`src/rtl/wb_sched_if.sv`:
```
//------------------------------------------------------------------------------
// wb_sched_if : handshake/bus bundle between the layer FSM side and wb_sched.
// Rev 1.0 - initial release. Optional perf_stall when WB_SCHED_PERF_EN is set.
//------------------------------------------------------------------------------
`default_nettype none
`timescale 1ns/1ps

interface wb_sched_if;
  logic        start;
  logic [3:0]  layer;
  logic        pe_valid;
  logic        pe_ready;
  logic        wb_en;
  logic        finish_wb;
  logic [11:0] addr_base_1;
  logic [11:0] addr_base_2;
  logic        host_req;
  logic        host_gnt;
  logic        busy;
  logic        done;
  logic        err;
`ifdef WB_SCHED_PERF_EN
  logic [15:0] perf_stall;
`endif

  modport master (
`ifdef WB_SCHED_PERF_EN
    input  perf_stall,
`endif
    output start, layer, pe_valid, host_req,
    input  pe_ready, wb_en, finish_wb, addr_base_1, addr_base_2,
    input  host_gnt, busy, done, err
  );

  modport slave (
`ifdef WB_SCHED_PERF_EN
    output perf_stall,
`endif
    input  start, layer, pe_valid, host_req,
    output pe_ready, wb_en, finish_wb, addr_base_1, addr_base_2,
    output host_gnt, busy, done, err
  );
endinterface

`default_nettype wire

```
`src/rtl/wb_sched.sv`:
```
//------------------------------------------------------------------------------
// wb_sched : layer sequencer for PE-group writeback, row flush, base addresses
//            and BRAM32k write-port arbitration. Macro: WB_SCHED_PERF_EN.
// Rev 1.0 - initial release.
//------------------------------------------------------------------------------
`default_nettype none
`timescale 1ns/1ps

`ifndef Layer1
`define Layer1 4'd1
`endif

module wb_sched #(
  parameter int BYTES_PER_WORD = 8,
  parameter int WORDS_PER_ROW  = 5,
  parameter int ROWS           = 28,
  parameter int BASE2          = 32
) (
  input  logic        clk,
  input  logic        rst,
  wb_sched_if.slave   bus
);

  localparam int BW = (BYTES_PER_WORD > 1) ? $clog2(BYTES_PER_WORD) : 1;
  localparam int WW = (WORDS_PER_ROW  > 1) ? $clog2(WORDS_PER_ROW)  : 1;
  localparam int RW = (ROWS           > 1) ? $clog2(ROWS)           : 1;

  typedef enum logic [2:0] {IDLE, FILL, FLUSH1, FLUSH2, DONE} state_t;

  state_t          state, state_n;
  logic [BW-1:0]   byte_cnt;
  logic [WW-1:0]   word_cnt;
  logic [RW-1:0]   row_cnt;
  logic [11:0]     base_1, base_2;
  logic            pe_ready, wb_en, finish_wb, host_gnt, busy, done, err;

  logic            go, accept, byte_last, word_last, row_last;
  logic            pe_ready_n, finish_n, busy_n, done_n, err_n, gnt_n;

  assign byte_last = (byte_cnt == BW'(BYTES_PER_WORD - 1));
  assign word_last = (word_cnt == WW'(WORDS_PER_ROW - 1));
  assign row_last  = (row_cnt  == RW'(ROWS - 1));
  assign accept    = (state == FILL) && bus.pe_valid;
  // A held host grant blocks starts entirely, so go implies no grant.
  assign go        = (state == IDLE) && bus.start && (bus.layer == `Layer1) && !host_gnt;

  always_ff @(posedge clk or negedge rst) begin
    if (!rst) state <= IDLE;
    else      state <= state_n;
  end

  always_comb begin
    state_n    = state;
    pe_ready_n = 1'b0;
    finish_n   = 1'b0;
    busy_n     = 1'b0;
    done_n     = 1'b0;
    err_n      = 1'b0;
    gnt_n      = 1'b0;
    case (state)
      IDLE:    if (go) state_n = FILL;
      FILL:    if (accept && byte_last && word_last) state_n = FLUSH1;
      FLUSH1:  state_n = FLUSH2;
      FLUSH2:  state_n = row_last ? DONE : FILL;
      DONE:    state_n = IDLE;
      default: state_n = IDLE;
    endcase
    // Outputs are registered, so they are derived from the upcoming state.
    pe_ready_n = (state_n == FILL);
    finish_n   = (state_n == FLUSH1) || (state_n == FLUSH2);
    busy_n     = (state_n == FILL) || finish_n;
    done_n     = (state_n == DONE);
    err_n      = (state == IDLE) && bus.start && !host_gnt && (bus.layer != `Layer1);
    gnt_n      = host_gnt ? bus.host_req : ((state == IDLE) && bus.host_req && !go);
  end

  always_ff @(posedge clk or negedge rst) begin
    if (!rst) begin
      pe_ready  <= 1'b0;
      wb_en     <= 1'b0;
      finish_wb <= 1'b0;
      host_gnt  <= 1'b0;
      busy      <= 1'b0;
      done      <= 1'b0;
      err       <= 1'b0;
      byte_cnt  <= '0;
      word_cnt  <= '0;
      row_cnt   <= '0;
      base_1    <= '0;
      base_2    <= 12'(BASE2);
    end else begin
      pe_ready  <= pe_ready_n;
      wb_en     <= accept;
      finish_wb <= finish_n;
      host_gnt  <= gnt_n;
      busy      <= busy_n;
      done      <= done_n;
      err       <= err_n;
      if (go) begin
        byte_cnt <= '0;
        word_cnt <= '0;
        row_cnt  <= '0;
        base_1   <= '0;
        base_2   <= 12'(BASE2);
      end else begin
        if (accept) begin
          if (byte_last) begin
            byte_cnt <= '0;
            word_cnt <= word_last ? '0 : word_cnt + WW'(1);
          end else begin
            byte_cnt <= byte_cnt + BW'(1);
          end
        end
        if (state == FLUSH2) begin
          base_1  <= base_1 + 12'(WORDS_PER_ROW);
          base_2  <= base_2 + 12'(WORDS_PER_ROW);
          row_cnt <= row_last ? '0 : row_cnt + RW'(1);
        end
      end
    end
  end

`ifdef WB_SCHED_PERF_EN
  logic [15:0] perf_cnt;

  always_ff @(posedge clk or negedge rst) begin
    if (!rst)
      perf_cnt <= '0;
    else if (go)
      perf_cnt <= '0;
    else if ((state == FILL) && !bus.pe_valid && (perf_cnt != 16'hFFFF))
      perf_cnt <= perf_cnt + 16'd1;
  end

  assign bus.perf_stall = perf_cnt;
`endif

  assign bus.pe_ready    = pe_ready;
  assign bus.wb_en       = wb_en;
  assign bus.finish_wb   = finish_wb;
  assign bus.addr_base_1 = base_1;
  assign bus.addr_base_2 = base_2;
  assign bus.host_gnt    = host_gnt;
  assign bus.busy        = busy;
  assign bus.done        = done;
  assign bus.err         = err;

endmodule

`default_nettype wire

```
`src/flat_wrapper.sv`:
```
// flat-port wrapper written by rule: the top's interface ports become plain ports
module wb_sched_flat 
#(
  parameter int BYTES_PER_WORD = 8,
  parameter int WORDS_PER_ROW  = 5,
  parameter int ROWS           = 28,
  parameter int BASE2          = 32
)
  (clk, rst, bus_start, bus_layer, bus_pe_valid, bus_host_req, bus_pe_ready, bus_wb_en, bus_finish_wb, bus_addr_base_1, bus_addr_base_2, bus_host_gnt, bus_busy, bus_done, bus_err);
  wb_sched_if bus_i ();
  input  logic clk;
  input  logic rst;
  input wire logic [$bits(bus_i.start)-1:0] bus_start;
  input wire logic [$bits(bus_i.layer)-1:0] bus_layer;
  input wire logic [$bits(bus_i.pe_valid)-1:0] bus_pe_valid;
  input wire logic [$bits(bus_i.host_req)-1:0] bus_host_req;
  output wire logic [$bits(bus_i.pe_ready)-1:0] bus_pe_ready;
  output wire logic [$bits(bus_i.wb_en)-1:0] bus_wb_en;
  output wire logic [$bits(bus_i.finish_wb)-1:0] bus_finish_wb;
  output wire logic [$bits(bus_i.addr_base_1)-1:0] bus_addr_base_1;
  output wire logic [$bits(bus_i.addr_base_2)-1:0] bus_addr_base_2;
  output wire logic [$bits(bus_i.host_gnt)-1:0] bus_host_gnt;
  output wire logic [$bits(bus_i.busy)-1:0] bus_busy;
  output wire logic [$bits(bus_i.done)-1:0] bus_done;
  output wire logic [$bits(bus_i.err)-1:0] bus_err;
  assign bus_i.start = bus_start;
  assign bus_i.layer = bus_layer;
  assign bus_i.pe_valid = bus_pe_valid;
  assign bus_i.host_req = bus_host_req;
  assign bus_pe_ready = bus_i.pe_ready;
  assign bus_wb_en = bus_i.wb_en;
  assign bus_finish_wb = bus_i.finish_wb;
  assign bus_addr_base_1 = bus_i.addr_base_1;
  assign bus_addr_base_2 = bus_i.addr_base_2;
  assign bus_host_gnt = bus_i.host_gnt;
  assign bus_busy = bus_i.busy;
  assign bus_done = bus_i.done;
  assign bus_err = bus_i.err;
  wb_sched #(.BYTES_PER_WORD(BYTES_PER_WORD), .WORDS_PER_ROW(WORDS_PER_ROW), .ROWS(ROWS), .BASE2(BASE2)) u_core (.clk(clk), .rst(rst), .bus(bus_i));
endmodule
```
`config.mk`:
```
export PLATFORM = ihp-sg13g2
export DESIGN_NAME = wb_sched_flat
export DESIGN_NICKNAME = d
export VERILOG_FILES = /design/src/rtl/wb_sched_if.sv /design/src/rtl/wb_sched.sv /design/src/flat_wrapper.sv
export SDC_FILE = /design/constraint.sdc
export NUM_CORES = 1
export LEC_CHECK = 0
export ABC_AREA = 1
export BUFFER_PORTS_ARGS = -buffer_cell sg13g2_buf_2
export CORE_MARGIN = 18
export CORE_UTILIZATION = 47
export CTS_CLUSTER_DIAMETER = 60
export DETAILED_ROUTE_END_ITERATION = 16
export PLACE_DENSITY = 0.71
export SYNTH_ARGS = -nofsm -noshare
export SYNTH_HDL_FRONTEND = slang
export SYNTH_SLANG_ARGS = --single-unit
```
`constraint.sdc`:
```
create_clock -name clk -period 2.23 [get_ports clk]
set_input_delay 0 -clock clk [delete_from_list [all_inputs] [get_ports clk]]
set_output_delay 0 -clock clk [all_outputs]
set_load 0.02 [all_outputs]
```
==> results of run 1 <==
cell usage after synthesis, types with 3 or more instances:
cell type and n:
sg13g2_nor3_2 3, sg13g2_nor2_1 32, sg13g2_dfrbpq_1 43, sg13g2_a21oi_1 13, sg13g2_nand4_1 4, sg13g2_nand2_2 6
sg13g2_nor3_1 22, sg13g2_nor2b_1 7, sg13g2_nor2b_2 3, sg13g2_buf_2 3, sg13g2_and2_1 3, sg13g2_o21ai_1 8
sg13g2_nand3_1 8, sg13g2_nand2_1 30, sg13g2_inv_1 28, sg13g2_and3_1 3
per-layer routing:
metal | up-vias | GRT usage [%] | share of wire, %
Metal3 | 10 | 9.56 | 46
Metal1 | 895 | - | -
Metal2 | 709 | 14.9 | 53
Metal5 | - | 0 | 0
Metal4 | 0 | 0 | 0.70
worst paths after layout:
check                                      from                         to  slack, ns  depth (start not counted)
max                        u_core.bus.finish_wb  u_core.bus.addr_base_2[6]       0.87                          7
min reg2reg                   u_core.row_cnt[3]          u_core.row_cnt[3]       0.30                          2
min in group clk                   bus_layer[2]        u_core.bus.host_gnt       0.10                          4
max reg2reg                u_core.bus.finish_wb  u_core.bus.addr_base_2[6]       0.87                          7
max in group asynchronous                   rst  u_core.bus.addr_base_2[5]       1.67                          3
min                                         rst         u_core.byte_cnt[0]       0.01                          1
critical path, stage by stage, from the launching register on:
cell and delay (ns):
sg13g2_dfrbpq_1 0.20, sg13g2_nor3_1 0.18, sg13g2_nand2_1 0.10, sg13g2_nor2b_1 0.17, sg13g2_buf_1 0.21, sg13g2_buf_1 0.17, sg13g2_buf_1 0.15, sg13g2_nor3_1 0.06
flip-flops by register name, summed over array words and instances (netlist names):
| register | cells |
|---|---|
| u_core.bus.addr_base_1 | 12 |
| u_core.bus.done | 1 |
| u_core.bus.busy | 1 |
| u_core.bus.pe_ready | 1 |
| u_core.bus.finish_wb | 1 |
| u_core.word_cnt | 3 |
| u_core.bus.err | 1 |
| u_core.bus.addr_base_2 | 12 |
| u_core.row_cnt | 5 |
| u_core.bus.host_gnt | 1 |
| u_core.bus.wb_en | 1 |
| u_core.state | 1 |
| u_core.byte_cnt | 3 |
repair_timing:
item	CTS	global route
hold buffers	4	1
setup buffers	0	0
endpoints found under the hold margin	3	1
where the power goes:
part | switching (W) | internal (W)
Sequential | 0.000126 | 0.00140
Clock | 0.000171 | 0.000155
Combinational | 0.000345 | 0.000247
Total | 0.000642 | 0.00180
per-stage QoR:
stage                     utilization [%]  setup slack, ns
after detailed placement             53.1            0.861
after global placement               53.1            0.895
after CTS                            56.1            0.849
after floorplan                         -             1.18
final                                56.3            0.866
after global routing                 56.3            0.723
area by class of cell:
cell class | count | area [µm²] | share of cell area [%]
clock buffer | 9 | 131 | 3.04
clock inverter | 5 | 27.2 | 0.633
inverter | 30 | 167 | 3.88
multi-input combinational | 151 | 1340 | 31.3
sequential | 43 | 2110 | 49.0
timing repair buffer | 56 | 523 | 12.2
cell usage in the layout, fill, tap and decap left out, types with 4 or more instances in the layout:
cell type              n
sg13g2_buf_4           9
sg13g2_nand4_1         4
sg13g2_nand2_1        30
sg13g2_nor3_1         22
sg13g2_nor2b_1         7
sg13g2_a21oi_1        13
sg13g2_buf_2          39
sg13g2_inv_1          33
sg13g2_dlygate4sd3_1   5
sg13g2_nor2_1         32
sg13g2_dfrbpq_1       43
sg13g2_o21ai_1         8
sg13g2_buf_1          12
sg13g2_nand3_1         8
sg13g2_nand2_2         6
logic make-up after synthesis:
| logic type | after synthesis | synth area share (%) |
|---|---|---|
| flops | 43 | 57.3 |
| buf+inv | 35 | 6.07 |
| compound gates | 24 | 6.22 |
| simple gates | 126 | 30.0 |
| xor+xnor | 1 | 0.395 |
==> metrics.log, run 1 <==
[metrics] result of the run: completed
[metrics] power density of the placed cells: 568 mW/mm²
[metrics] number of max-fanout violations in the final report: 0
[metrics] floorplan die height: 124 µm
[metrics] static power due to leakage: 230 nW
[metrics] library cells used by synthesis: 27
[metrics] number of max-cap violations: 0
[metrics] clock latency on the worst-skew pair: 0.23 ns
[metrics] final setup violating endpoints: 0
[metrics] area share of the leading cell type in the synthesized netlist: 57.3%
[metrics] Metal4 wire length: 43 µm
[metrics] GP Congestion: around 0.50
[metrics] Layout fillers: between 400 and 500
[metrics] syn_area_per_cell: around 16 µm²
[metrics] number of global-route vias before repair: 1,733
[metrics] Post-Route Hold Slack: 0.0100 ns
[metrics] die footprint: 0.0155 mm²
[metrics] total wire length after detailed routing: just over 6 mm
[metrics] kind of end point of the critical path: register
[metrics] CORE AREA: 0.00764 mm²
[metrics] Max rail drop VDD: 8.52 mV
[metrics] number of top-level pins: 40
[metrics] number of max-slew violations in the final report: 0
[metrics] Slew headroom: a little over four fifths
[metrics] cell taking the most area after synthesis: sg13g2_dfrbpq_1
[metrics] overflow left after global routing: 0
[metrics] NumNets Final: 300
[metrics] number of DRC markers in iteration 0: 91
[metrics] kind of launch point of the worst setup path: register
[metrics] number of rows in the core area: 23
[metrics] IO buf count: 39
[metrics] total of cells resized after clock tree synthesis: 0
[metrics] category of the critical setup timing path: register to register
[metrics] wire length per cell after detailed routing: between 20 and 25 µm
[metrics] wire length of the first global-routing pass: 10.3 mm
[metrics] maximum clock skew at final layout: around 0.0035 ns
[metrics] transition time of the tightest slew-check pin: 0.381 ns
[metrics] ANT nets after route: 0
[metrics] Reg clk slew, reported paths: 0.04 ns
[metrics] Seq/Total Area, Yosys: 57.3%
[metrics] Overall Power: roughly 0.0024 W
[metrics] clock tree from TritonCTS: done
[metrics] dominant synthesized flop cell: sg13g2_dfrbpq_1
[metrics] maximum clock rate: 733 MHz
[metrics] worst-case clock buffer depth: 2
[metrics] P&R area growth vs syn: 17.0%
[metrics] number of buffers created by CTS: 9
[metrics] clock sinks: 43
[metrics] critical path data arrival time: 1.47 ns
[metrics] number of instances in the synthesized netlist: 229
[metrics] GRT Total Usage: 5.95%
[metrics] post-route non-filler standard cell count: 294
[metrics] Crit path required time: about 2.3 ns
[metrics] Final HPWL DP: 4.81 mm
[metrics] Warnings, synthesis: 1
[metrics] total via count after detailed routing: approximately 1,600
[metrics] number of placed instances with taps included: 275
[metrics] wl on Metal2: 3.28 mm
[metrics] routed wl Metal3: between 2 and 3 mm
[metrics] final hold violations: 0
[metrics] ranking of synthesized cells by area: sg13g2_dfrbpq_1 57%, sg13g2_nor2_1 6.3%, sg13g2_nand2_1 5.9%, sg13g2_nor3_1 5.4%, sg13g2_inv_1 4.1%
[metrics] synthesis-stage register bit count: 43
[metrics] post-synthesis instance area: 0.00367 mm²
[metrics] unrepaired setup endpoints after global routing: false
[metrics] worst-path maximum fanout: 7
[metrics] Max H-tree Level: 3
[metrics] DRC: 0
[metrics] number of tap cells added at floorplan: 0
[metrics] TritonRoute pass-1 iters: 4
[metrics] initial antenna violation count: 0
[metrics] post-route minimum period: 1.36 ns
[metrics] proportion of layout cells with a drive suffix above 1: between 20% and 30%
[metrics] starting utilization of the core area: 48.1%
[metrics] Die Span X: 124 µm
[metrics] pin count of the biggest net entering global routing: 9
[metrics] vias per cell: 5.49
[metrics] share of the clock period used by the worst path after layout: 61.2%
[metrics] hold crit path type: primary input to async pin
[metrics] Placed Area: 0.00406 mm²
[metrics] final std cell area, no fill: ~0.0043 mm²
[metrics] net count after synthesis: about 240
[metrics] antenna diode count: 0
[metrics] Clk Tree Root Cell: sg13g2_buf_4
[metrics] setup total negative slack: 0 ns
Power figures use the tool's default switching activity.
==> run 2, diff against run 1 <==
==> constraint.sdc (replaced) <==
create_clock -name clk -period 1.3 [get_ports clk]
set_input_delay 0 -clock clk [delete_from_list [all_inputs] [get_ports clk]]
set_output_delay 0 -clock clk [all_outputs]
set_load 0.02 [all_outputs]
==> run 2 against run 1 <==
  * Final area grew 1.6%
  * Maximum frequency is 20% higher
  * Clock power is 72% higher
  * Hold slack improved by 0.17 ns
  * Flip-flop and latch count is the same
  * Total power grew 72%
  * Via count is 2.0% higher
  * Cell count increased by 2.0%
  * Wire length rose by 1.4%
==> metrics.log, run 2 (synthesized netlist as in run 1, its figures left out) <==
[metrics] wire length of the first global-routing pass: 10.3 mm (+0.14%)
[metrics] leading cell types in the layout, fill and taps excluded: 44 x sg13g2_buf_2, 43 x sg13g2_dfrbpq_1, 33 x sg13g2_inv_1, 32 x sg13g2_nor2_1, 30 x sg13g2_nand2_1
[metrics] unrepaired setup endpoints after global routing: false
[metrics] total wire length after detailed routing: 6.26 mm (+1.4%)
[metrics] maximum clock rate: 881 MHz (+20%)
[metrics] Die Span X: 124 µm (unchanged)
[metrics] static power due to leakage: 229 nW (-0.69%)
[metrics] kind of end point of the critical path: register
[metrics] setup bufs post-CTS: 0 (unchanged)
[metrics] die footprint: 0.0155 mm² (unchanged)
[metrics] Final HPWL DP: 4.83 mm (+0.38%)
[metrics] floorplan die height: 124 µm (unchanged)
[metrics] Clk Tree Root Cell: sg13g2_buf_4
[metrics] number of cells on the worst hold path: 5
[metrics] most common cell after layout, fill and taps aside: sg13g2_buf_2
[metrics] wl on Metal2: 3.32 mm (+1.3%)
[metrics] antenna diode count: 0 (unchanged)
[metrics] Max rail drop VDD: 6.24 mV (-27%)
[metrics] worst-path maximum fanout: 7 (unchanged)
[metrics] Crit path required time: 1.40 ns (-0.94 ns)
[metrics] wire length per cell after detailed routing: 20.9 µm (-0.67%)
[metrics] starting utilization of the core area: 48.1% (unchanged)
[metrics] IO buf count: 39 (unchanged)
[metrics] clock tree from TritonCTS: done
[metrics] power density of the placed cells: 962 mW/mm² (+69%)
[metrics] kind of launch point of the worst setup path: register
[metrics] crit path buf inv count: 2 (-1)
[metrics] number of top-level pins: 40 (unchanged)
[metrics] clock latency on the worst-skew pair: 0.23 ns (about the same)
[metrics] Max H-tree Level: 3 (unchanged)
[metrics] vias per cell: 5.49 (about the same)
[metrics] result of the run: completed
[metrics] critical path, cell by cell: inv_1 -> nand3_1 -> buf_4 -> nor3_1 -> and2_1 -> nor2_1 -> nor3_1
[metrics] TritonRoute pass-1 iters: 4 (unchanged)
[metrics] GRT Total Usage: 6.06% (+0.11 points)
[metrics] highest metal layer with signal wires: Metal4
[metrics] number of rows in the core area: 23 (unchanged)
[metrics] routed wl Metal3: 2.81 mm (-1.7%)
[metrics] number of global-route vias before repair: 1,701 (-1.8%)
[metrics] initial antenna violation count: 0 (unchanged)
[metrics] proportion of layout cells with a drive suffix above 1: 23.7% (+1.6 points)
[metrics] ANT nets after route: 0 (unchanged)
[metrics] Reg clk slew, reported paths: 0.05 ns (about the same)
[metrics] share of the clock period used by the worst path after layout: 87.3% (+26 points)
[metrics] Post-Route Hold Slack: 0.181 ns (+0.171 ns)
[metrics] cell mode on critical path: sg13g2_nor3_1
[metrics] library cell contributing the largest single delay on the critical path: sg13g2_dfrbpq_1
[metrics] number of max-cap violations: 0 (unchanged)
[metrics] critical path data arrival time: 1.23 ns (-0.24 ns)
[metrics] number of DRC markers in iteration 0: 104 (+14%)
[metrics] kind of cell adding the most delay to the critical path: simple AND/OR/NAND/NOR gates
[metrics] total via count after detailed routing: 1,646 (+2.0%)
[metrics] clock sinks: 43 (unchanged)
[metrics] Slew headroom: 90.3% (+5.5 points)
[metrics] Metal4 wire length: 130 µm (+200%)
[metrics] overflow left after global routing: 0 (unchanged)
[metrics] pin count of the biggest net entering global routing: 9 (unchanged)
[metrics] DRC: 0 (unchanged)
[metrics] worst-case clock buffer depth: 2 (unchanged)
[metrics] P&R area growth vs syn: 18.9%
[metrics] NumNets Final: 306 (+2.0%)
[metrics] transition time of the tightest slew-check pin: 0.243 ns (-0.138 ns)
[metrics] number of tap cells added at floorplan: 0 (unchanged)
[metrics] max incr delay on CP: 0.20 ns (about the same)
[metrics] post-route minimum period: 1.14 ns (-0.229 ns)
[metrics] final setup violating endpoints: 0 (unchanged)
[metrics] worst reg2reg path depth: 7 (unchanged)
[metrics] final hold violations: 0 (unchanged)
[metrics] number of max-fanout violations in the final report: 0 (unchanged)
[metrics] category of the critical setup timing path: register to register
[metrics] CORE AREA: 0.00764 mm² (unchanged)
[metrics] number of max-slew violations in the final report: 0 (unchanged)
[metrics] number of buffers created by CTS: 9 (unchanged)
[metrics] stages on the worst setup path: 7 (unchanged)
[metrics] maximum clock skew at final layout: 0.00649 ns (+0.00304 ns)
[metrics] GP Congestion: 0.507 (+0.92%)
[metrics] hold crit path type: primary input to register
[metrics] setup total negative slack: 0 ns (unchanged)
[metrics] share of the core filled with cells in the final layout: 57.2% (+0.90 points)
## run 2: changes by cell type in the layout (fill, tap and decap cells not counted)
cell / delta
sg13g2_buf_1: -1
sg13g2_dlygate4sd3_1: +1
sg13g2_buf_4: +1
sg13g2_buf_2: +5
## run 2: repair_timing
item | CTS | global route
hold endpoints to repair | 3 | 3
resized for setup | 0 | 2
hold buffers | 4 | 2
endpoints found under the setup margin | 0 | 5
## run 2: power breakdown
| part | switching, W | internal (W) |
|---|---|---|
| logic | 0.000591 | 0.000432 |
| clock network | 0.000295 | 0.000266 |
| registers | 0.000221 | 0.00240 |
## run 2: cell type report
type	count	area, µm²
multi-input cells	151	1340
repair buffers	62	591
inverters	30	167
clock buffers	9	131
fillers	416	3270
clock inverters	5	27.2
flip-flops and latches	43	2110
## run 2: routing by layer
metal | vias to the layer above | global-route usage [%]
Metal5 | - | 0
Metal4 | 0 | 0
Metal3 | 16 | 9.45
Metal2 | 720 | 15.6
Metal1 | 910 | -
## run 2: tightest hold or removal path, stage by stage
cell,delay [ns]
sg13g2_buf_2,0.05
sg13g2_nor4_1,0.04
sg13g2_nor2b_1,0.08
sg13g2_buf_2,0.11
sg13g2_nor2_1,0.07
## run 2: through the flow
stage | setup WS (ns) | instances | power [W] | cell area (µm²)
after detailed placement | 0.143 | 280 | 0.00367 | 4110
after CTS | 0.134 | 298 | 0.00424 | 4330
after floorplan | 0.255 | 229 | 0.00325 | 3670
final | 0.165 | 300 | 0.00420 | 4370
after global placement | 0.185 | 280 | 0.00364 | 4110
after global routing | 0.0250 | 300 | 0.00445 | 4370
## run 2: final timing paths
check | start | endpoint | slack [ns]
min in group asynchronous | rst | u_core.bus.pe_ready | 0.38
worst min-delay path | bus_layer[3] | u_core.bus.host_gnt | 0.18
worst min register to register | u_core.row_cnt[3] | u_core.row_cnt[3] | 0.31
max in group asynchronous | rst | u_core.bus.addr_base_2[8] | 0.50
worst max register to register | u_core.bus.done | u_core.bus.addr_base_1[6] | 0.16
worst max-delay path | u_core.bus.done | u_core.bus.addr_base_1[6] | 0.16
==> run 3, diff against run 2 <==
--- a/config.mk
+++ b/config.mk
@@ -5,13 +5,14 @@
 export SDC_FILE = /design/constraint.sdc
 export NUM_CORES = 1
 export LEC_CHECK = 0
-export ABC_AREA = 1
+export ABC_AREA = 0
+export ABC_CLOCK_PERIOD_IN_PS = 1300
 export BUFFER_PORTS_ARGS = -buffer_cell sg13g2_buf_2
 export CORE_MARGIN = 18
 export CORE_UTILIZATION = 47
 export CTS_CLUSTER_DIAMETER = 60
 export DETAILED_ROUTE_END_ITERATION = 16
-export PLACE_DENSITY = 0.71
+export PLACE_DENSITY = 0.7
 export SYNTH_ARGS = -nofsm -noshare
 export SYNTH_HDL_FRONTEND = slang
 export SYNTH_SLANG_ARGS = --single-unit
==> run 3 against run 2 <==
  * Maximum frequency shrank 3.5%
  * Critical path depth shrank 3
  * Clock power is essentially flat
  * Flip-flop and latch count is the same
  * Final area grew 5.8%
  * Largest cell class unchanged
==> metrics.log, run 3 <==
[metrics] result of the run: completed
[metrics] ANT nets after route: 0 (unchanged)
[metrics] proportion of layout cells with a drive suffix above 1: 20.8% (-2.8 points)
[metrics] initial antenna violation count: 0 (unchanged)
[metrics] cell taking the most area after synthesis: sg13g2_dfrbpq_1
[metrics] most numerous cell in the Yosys netlist: sg13g2_dfrbpq_1
[metrics] Reg clk slew, reported paths: 0.05 ns (about the same)
[metrics] worst-case clock buffer depth: 2 (unchanged)
[metrics] number of DRC markers in iteration 0: 101 (-2.9%)
[metrics] dominant synthesized flop cell: sg13g2_dfrbpq_1
[metrics] pin count of the biggest net entering global routing: 9 (unchanged)
[metrics] floorplan die height: 128 µm (+2.6%)
[metrics] wire length of the first global-routing pass: 11.4 mm (+10%)
[metrics] Slew headroom: 86.3% (-4.0 points)
[metrics] GRT Total Usage: 6.31% (+0.25 points)
[metrics] Final HPWL DP: 5.38 mm (+11%)
[metrics] maximum clock rate: 850 MHz (-3.5%)
[metrics] antenna diode count: 0 (unchanged)
[metrics] synthesis-stage register bit count: 43 (unchanged)
[metrics] library cells used by synthesis: 29 (+7.4%)
[metrics] Warnings, synthesis: 1 (unchanged)
[metrics] Crit path required time: 1.41 ns (about the same)
[metrics] number of rows in the core area: 24 (+4.3%)
[metrics] transition time of the tightest slew-check pin: 0.344 ns (+0.101 ns)
[metrics] final setup violating endpoints: 0 (unchanged)
[metrics] ranking of synthesized cells by area: sg13g2_dfrbpq_1 53%, sg13g2_nor2_1 5.5%, sg13g2_xnor2_1 4.0%, sg13g2_nand4_1 3.6%, sg13g2_a21oi_1 3.2%
[metrics] P&R area growth vs syn: 16.9%
[metrics] number of global-route vias before repair: 1,843 (+8.3%)
[metrics] number of top-level pins: 40 (unchanged)
[metrics] number of buffers created by CTS: 9 (unchanged)
[metrics] number of instances in the synthesized netlist: 226 (-1.3%)
[metrics] hold crit path type: primary input to register
[metrics] category of the critical setup timing path: register to register
[metrics] number of max-slew violations in the final report: 0 (unchanged)
[metrics] share of the clock period used by the worst path after layout: 90.5% (+3.1 points)
[metrics] critical path data arrival time: 1.29 ns (+0.06 ns)
[metrics] Max H-tree Level: 3 (unchanged)
[metrics] leading cell types in the layout, fill and taps excluded: 43 x sg13g2_buf_2, 43 x sg13g2_dfrbpq_1, 30 x sg13g2_nor2_1, 22 x sg13g2_inv_1, 14 x sg13g2_a21oi_1
[metrics] clock latency on the worst-skew pair: 0.23 ns (about the same)
[metrics] unrepaired setup endpoints after global routing: false
[metrics] syn_area_per_cell: 17.5 µm² (+9.0%)
[metrics] CORE AREA: 0.00827 mm² (+8.3%)
[metrics] net count after synthesis: 235 (-1.3%)
[metrics] Max rail drop VDD: 9.00 mV (+44%)
[metrics] DRC: 0 (unchanged)
[metrics] clock sinks: 43 (unchanged)
[metrics] total of cells resized after clock tree synthesis: 0 (unchanged)
[metrics] power density of the placed cells: 820 mW/mm² (-15%)
[metrics] GP Congestion: 0.492 (-3.0%)
[metrics] kind of launch point of the worst setup path: register
[metrics] Seq/Total Area, Yosys: 53.3% (-4.0 points)
[metrics] overflow left after global routing: 0 (unchanged)
[metrics] TritonRoute pass-1 iters: 4 (unchanged)
[metrics] worst reg2reg path depth: 4 (-3)
[metrics] share of the core filled with cells in the final layout: 55.8% (-1.4 points)
[metrics] NumNets Final: 299 (-2.3%)
[metrics] die footprint: 0.0163 mm² (+5.3%)
[metrics] starting utilization of the core area: 47.8% (-0.35 points)
[metrics] area share of the leading cell type in the synthesized netlist: 53.3% (-4.0 points)
[metrics] number of cells on the worst hold path: 3 (-2)
[metrics] Post-Route Hold Slack: 0.0917 ns (-0.0893 ns)
[metrics] wire length per cell after detailed routing: 23.6 µm (+13%)
[metrics] number of max-fanout violations in the final report: 0 (unchanged)
[metrics] number of max-cap violations: 0 (unchanged)
[metrics] vias per cell: 5.92 (+7.9%)
[metrics] maximum clock skew at final layout: 0.00604 ns (-0.000451 ns)
[metrics] static power due to leakage: 252 nW (+10%)
[metrics] final hold violations: 0 (unchanged)
[metrics] total wire length after detailed routing: 6.92 mm (+10%)
[metrics] worst-path maximum fanout: 7 (unchanged)
[metrics] clock tree from TritonCTS: done
[metrics] Clk Tree Root Cell: sg13g2_buf_4
[metrics] kind of end point of the critical path: register
[metrics] IO buf count: 39 (unchanged)
[metrics] total via count after detailed routing: 1,734 (+5.3%)
[metrics] setup total negative slack: 0 ns (unchanged)
[metrics] Die Span X: 128 µm (+2.6%)
[metrics] post-route minimum period: 1.18 ns (+0.0409 ns)
[metrics] number of tap cells added at floorplan: 0 (unchanged)
[metrics] post-synthesis instance area: 0.00395 mm² (+7.6%)
[metrics] commonest cells in the netlist: 43 x sg13g2_dfrbpq_1, 30 x sg13g2_nor2_1, 17 x sg13g2_inv_1
[run 3: cell types whose count changed after synthesis, sizes merged, moves of 8 or more]
cell / delta
inv: -13
nand2: -29
nand4: +9
nor3: -21
or3: +8
xnor2: +10
xor2: +8
[run 3: kinds of logic (layout without fill, tap and decap cells)]
family | count (synthesis) | count (layout) | share of synthesized area (%)
and+or+nand+nor | 104 | 104 | 25.8
muxes | 4 | 4 | 1.84
buffers and inverters | 24 | 91 | 4.09
xor gates and xnor gates | 19 | 19 | 6.98
AOI/OAI and AO/OA | 32 | 32 | 8.03
DFF | 43 | 43 | 53.3
[run 3: worst max-delay path: stages (launching register included)]
cell and delay, ns:
sg13g2_dfrbpq_1 0.25, sg13g2_nand3b_1 0.16, sg13g2_nor4_2 0.33, sg13g2_nand3_1 0.17
sg13g2_mux2_1 0.16
[run 3: worst paths after layout]
path	from	endpoint	slack, ns
max in group asynchronous	rst	u_core.byte_cnt[0]	0.50
worst max-delay path	u_core.bus.finish_wb	u_core.bus.addr_base_2[8]	0.12
min in group asynchronous	rst	u_core.bus.addr_base_1[6]	0.34
worst max register to register	u_core.bus.finish_wb	u_core.bus.addr_base_2[8]	0.12
worst min-delay path	bus_pe_valid	u_core.bus.wb_en	0.09
worst min register to register	u_core.word_cnt[2]	u_core.word_cnt[2]	0.29
[run 3: routing by layer]
layer   vias up  share of wire [%]  wire [µm]  track usage, %
Metal2      771                 55       3810            16.6
Metal3       16                 43       3000            9.52
Metal5        -                  0          0               0
Metal4        0                1.6        113               0
Metal1      947                  -          -               -
[run 3: timing repair]
action,in CTS,in global routing
hold endpoints to repair,3,0
setup buffers,0,1
hold buffers,2,0
setup endpoints to repair,0,2
[run 3: power breakdown]
group / switching, W / internal (W)
clock network: 0.000294 / 0.000266
registers: 0.000188 / 0.00222
logic: 0.000442 / 0.000372
[run 3: final cells by class]
type | count | area (µm²)
fillers | 450 | 3650
flip-flops and latches | 43 | 2110
multi-input cells | 159 | 1680
repair buffers | 60 | 579
clock buffers | 9 | 131
inverters | 17 | 92.5
clock inverters | 5 | 27.2
[run 3: stage by stage]
stage / instance area (µm²) / instances / total power [W] / setup slack, ns
final: 4620 / 293 / 0.00379 / 0.124
after global routing: 4620 / 293 / 0.00399 / 0.0431
after CTS: 4610 / 292 / 0.00382 / 0.102
after detailed placement: 4420 / 276 / 0.00325 / 0.106
after global placement: 4420 / 276 / 0.00323 / 0.112
after floorplan: 3950 / 226 / 0.00293 / 0.207
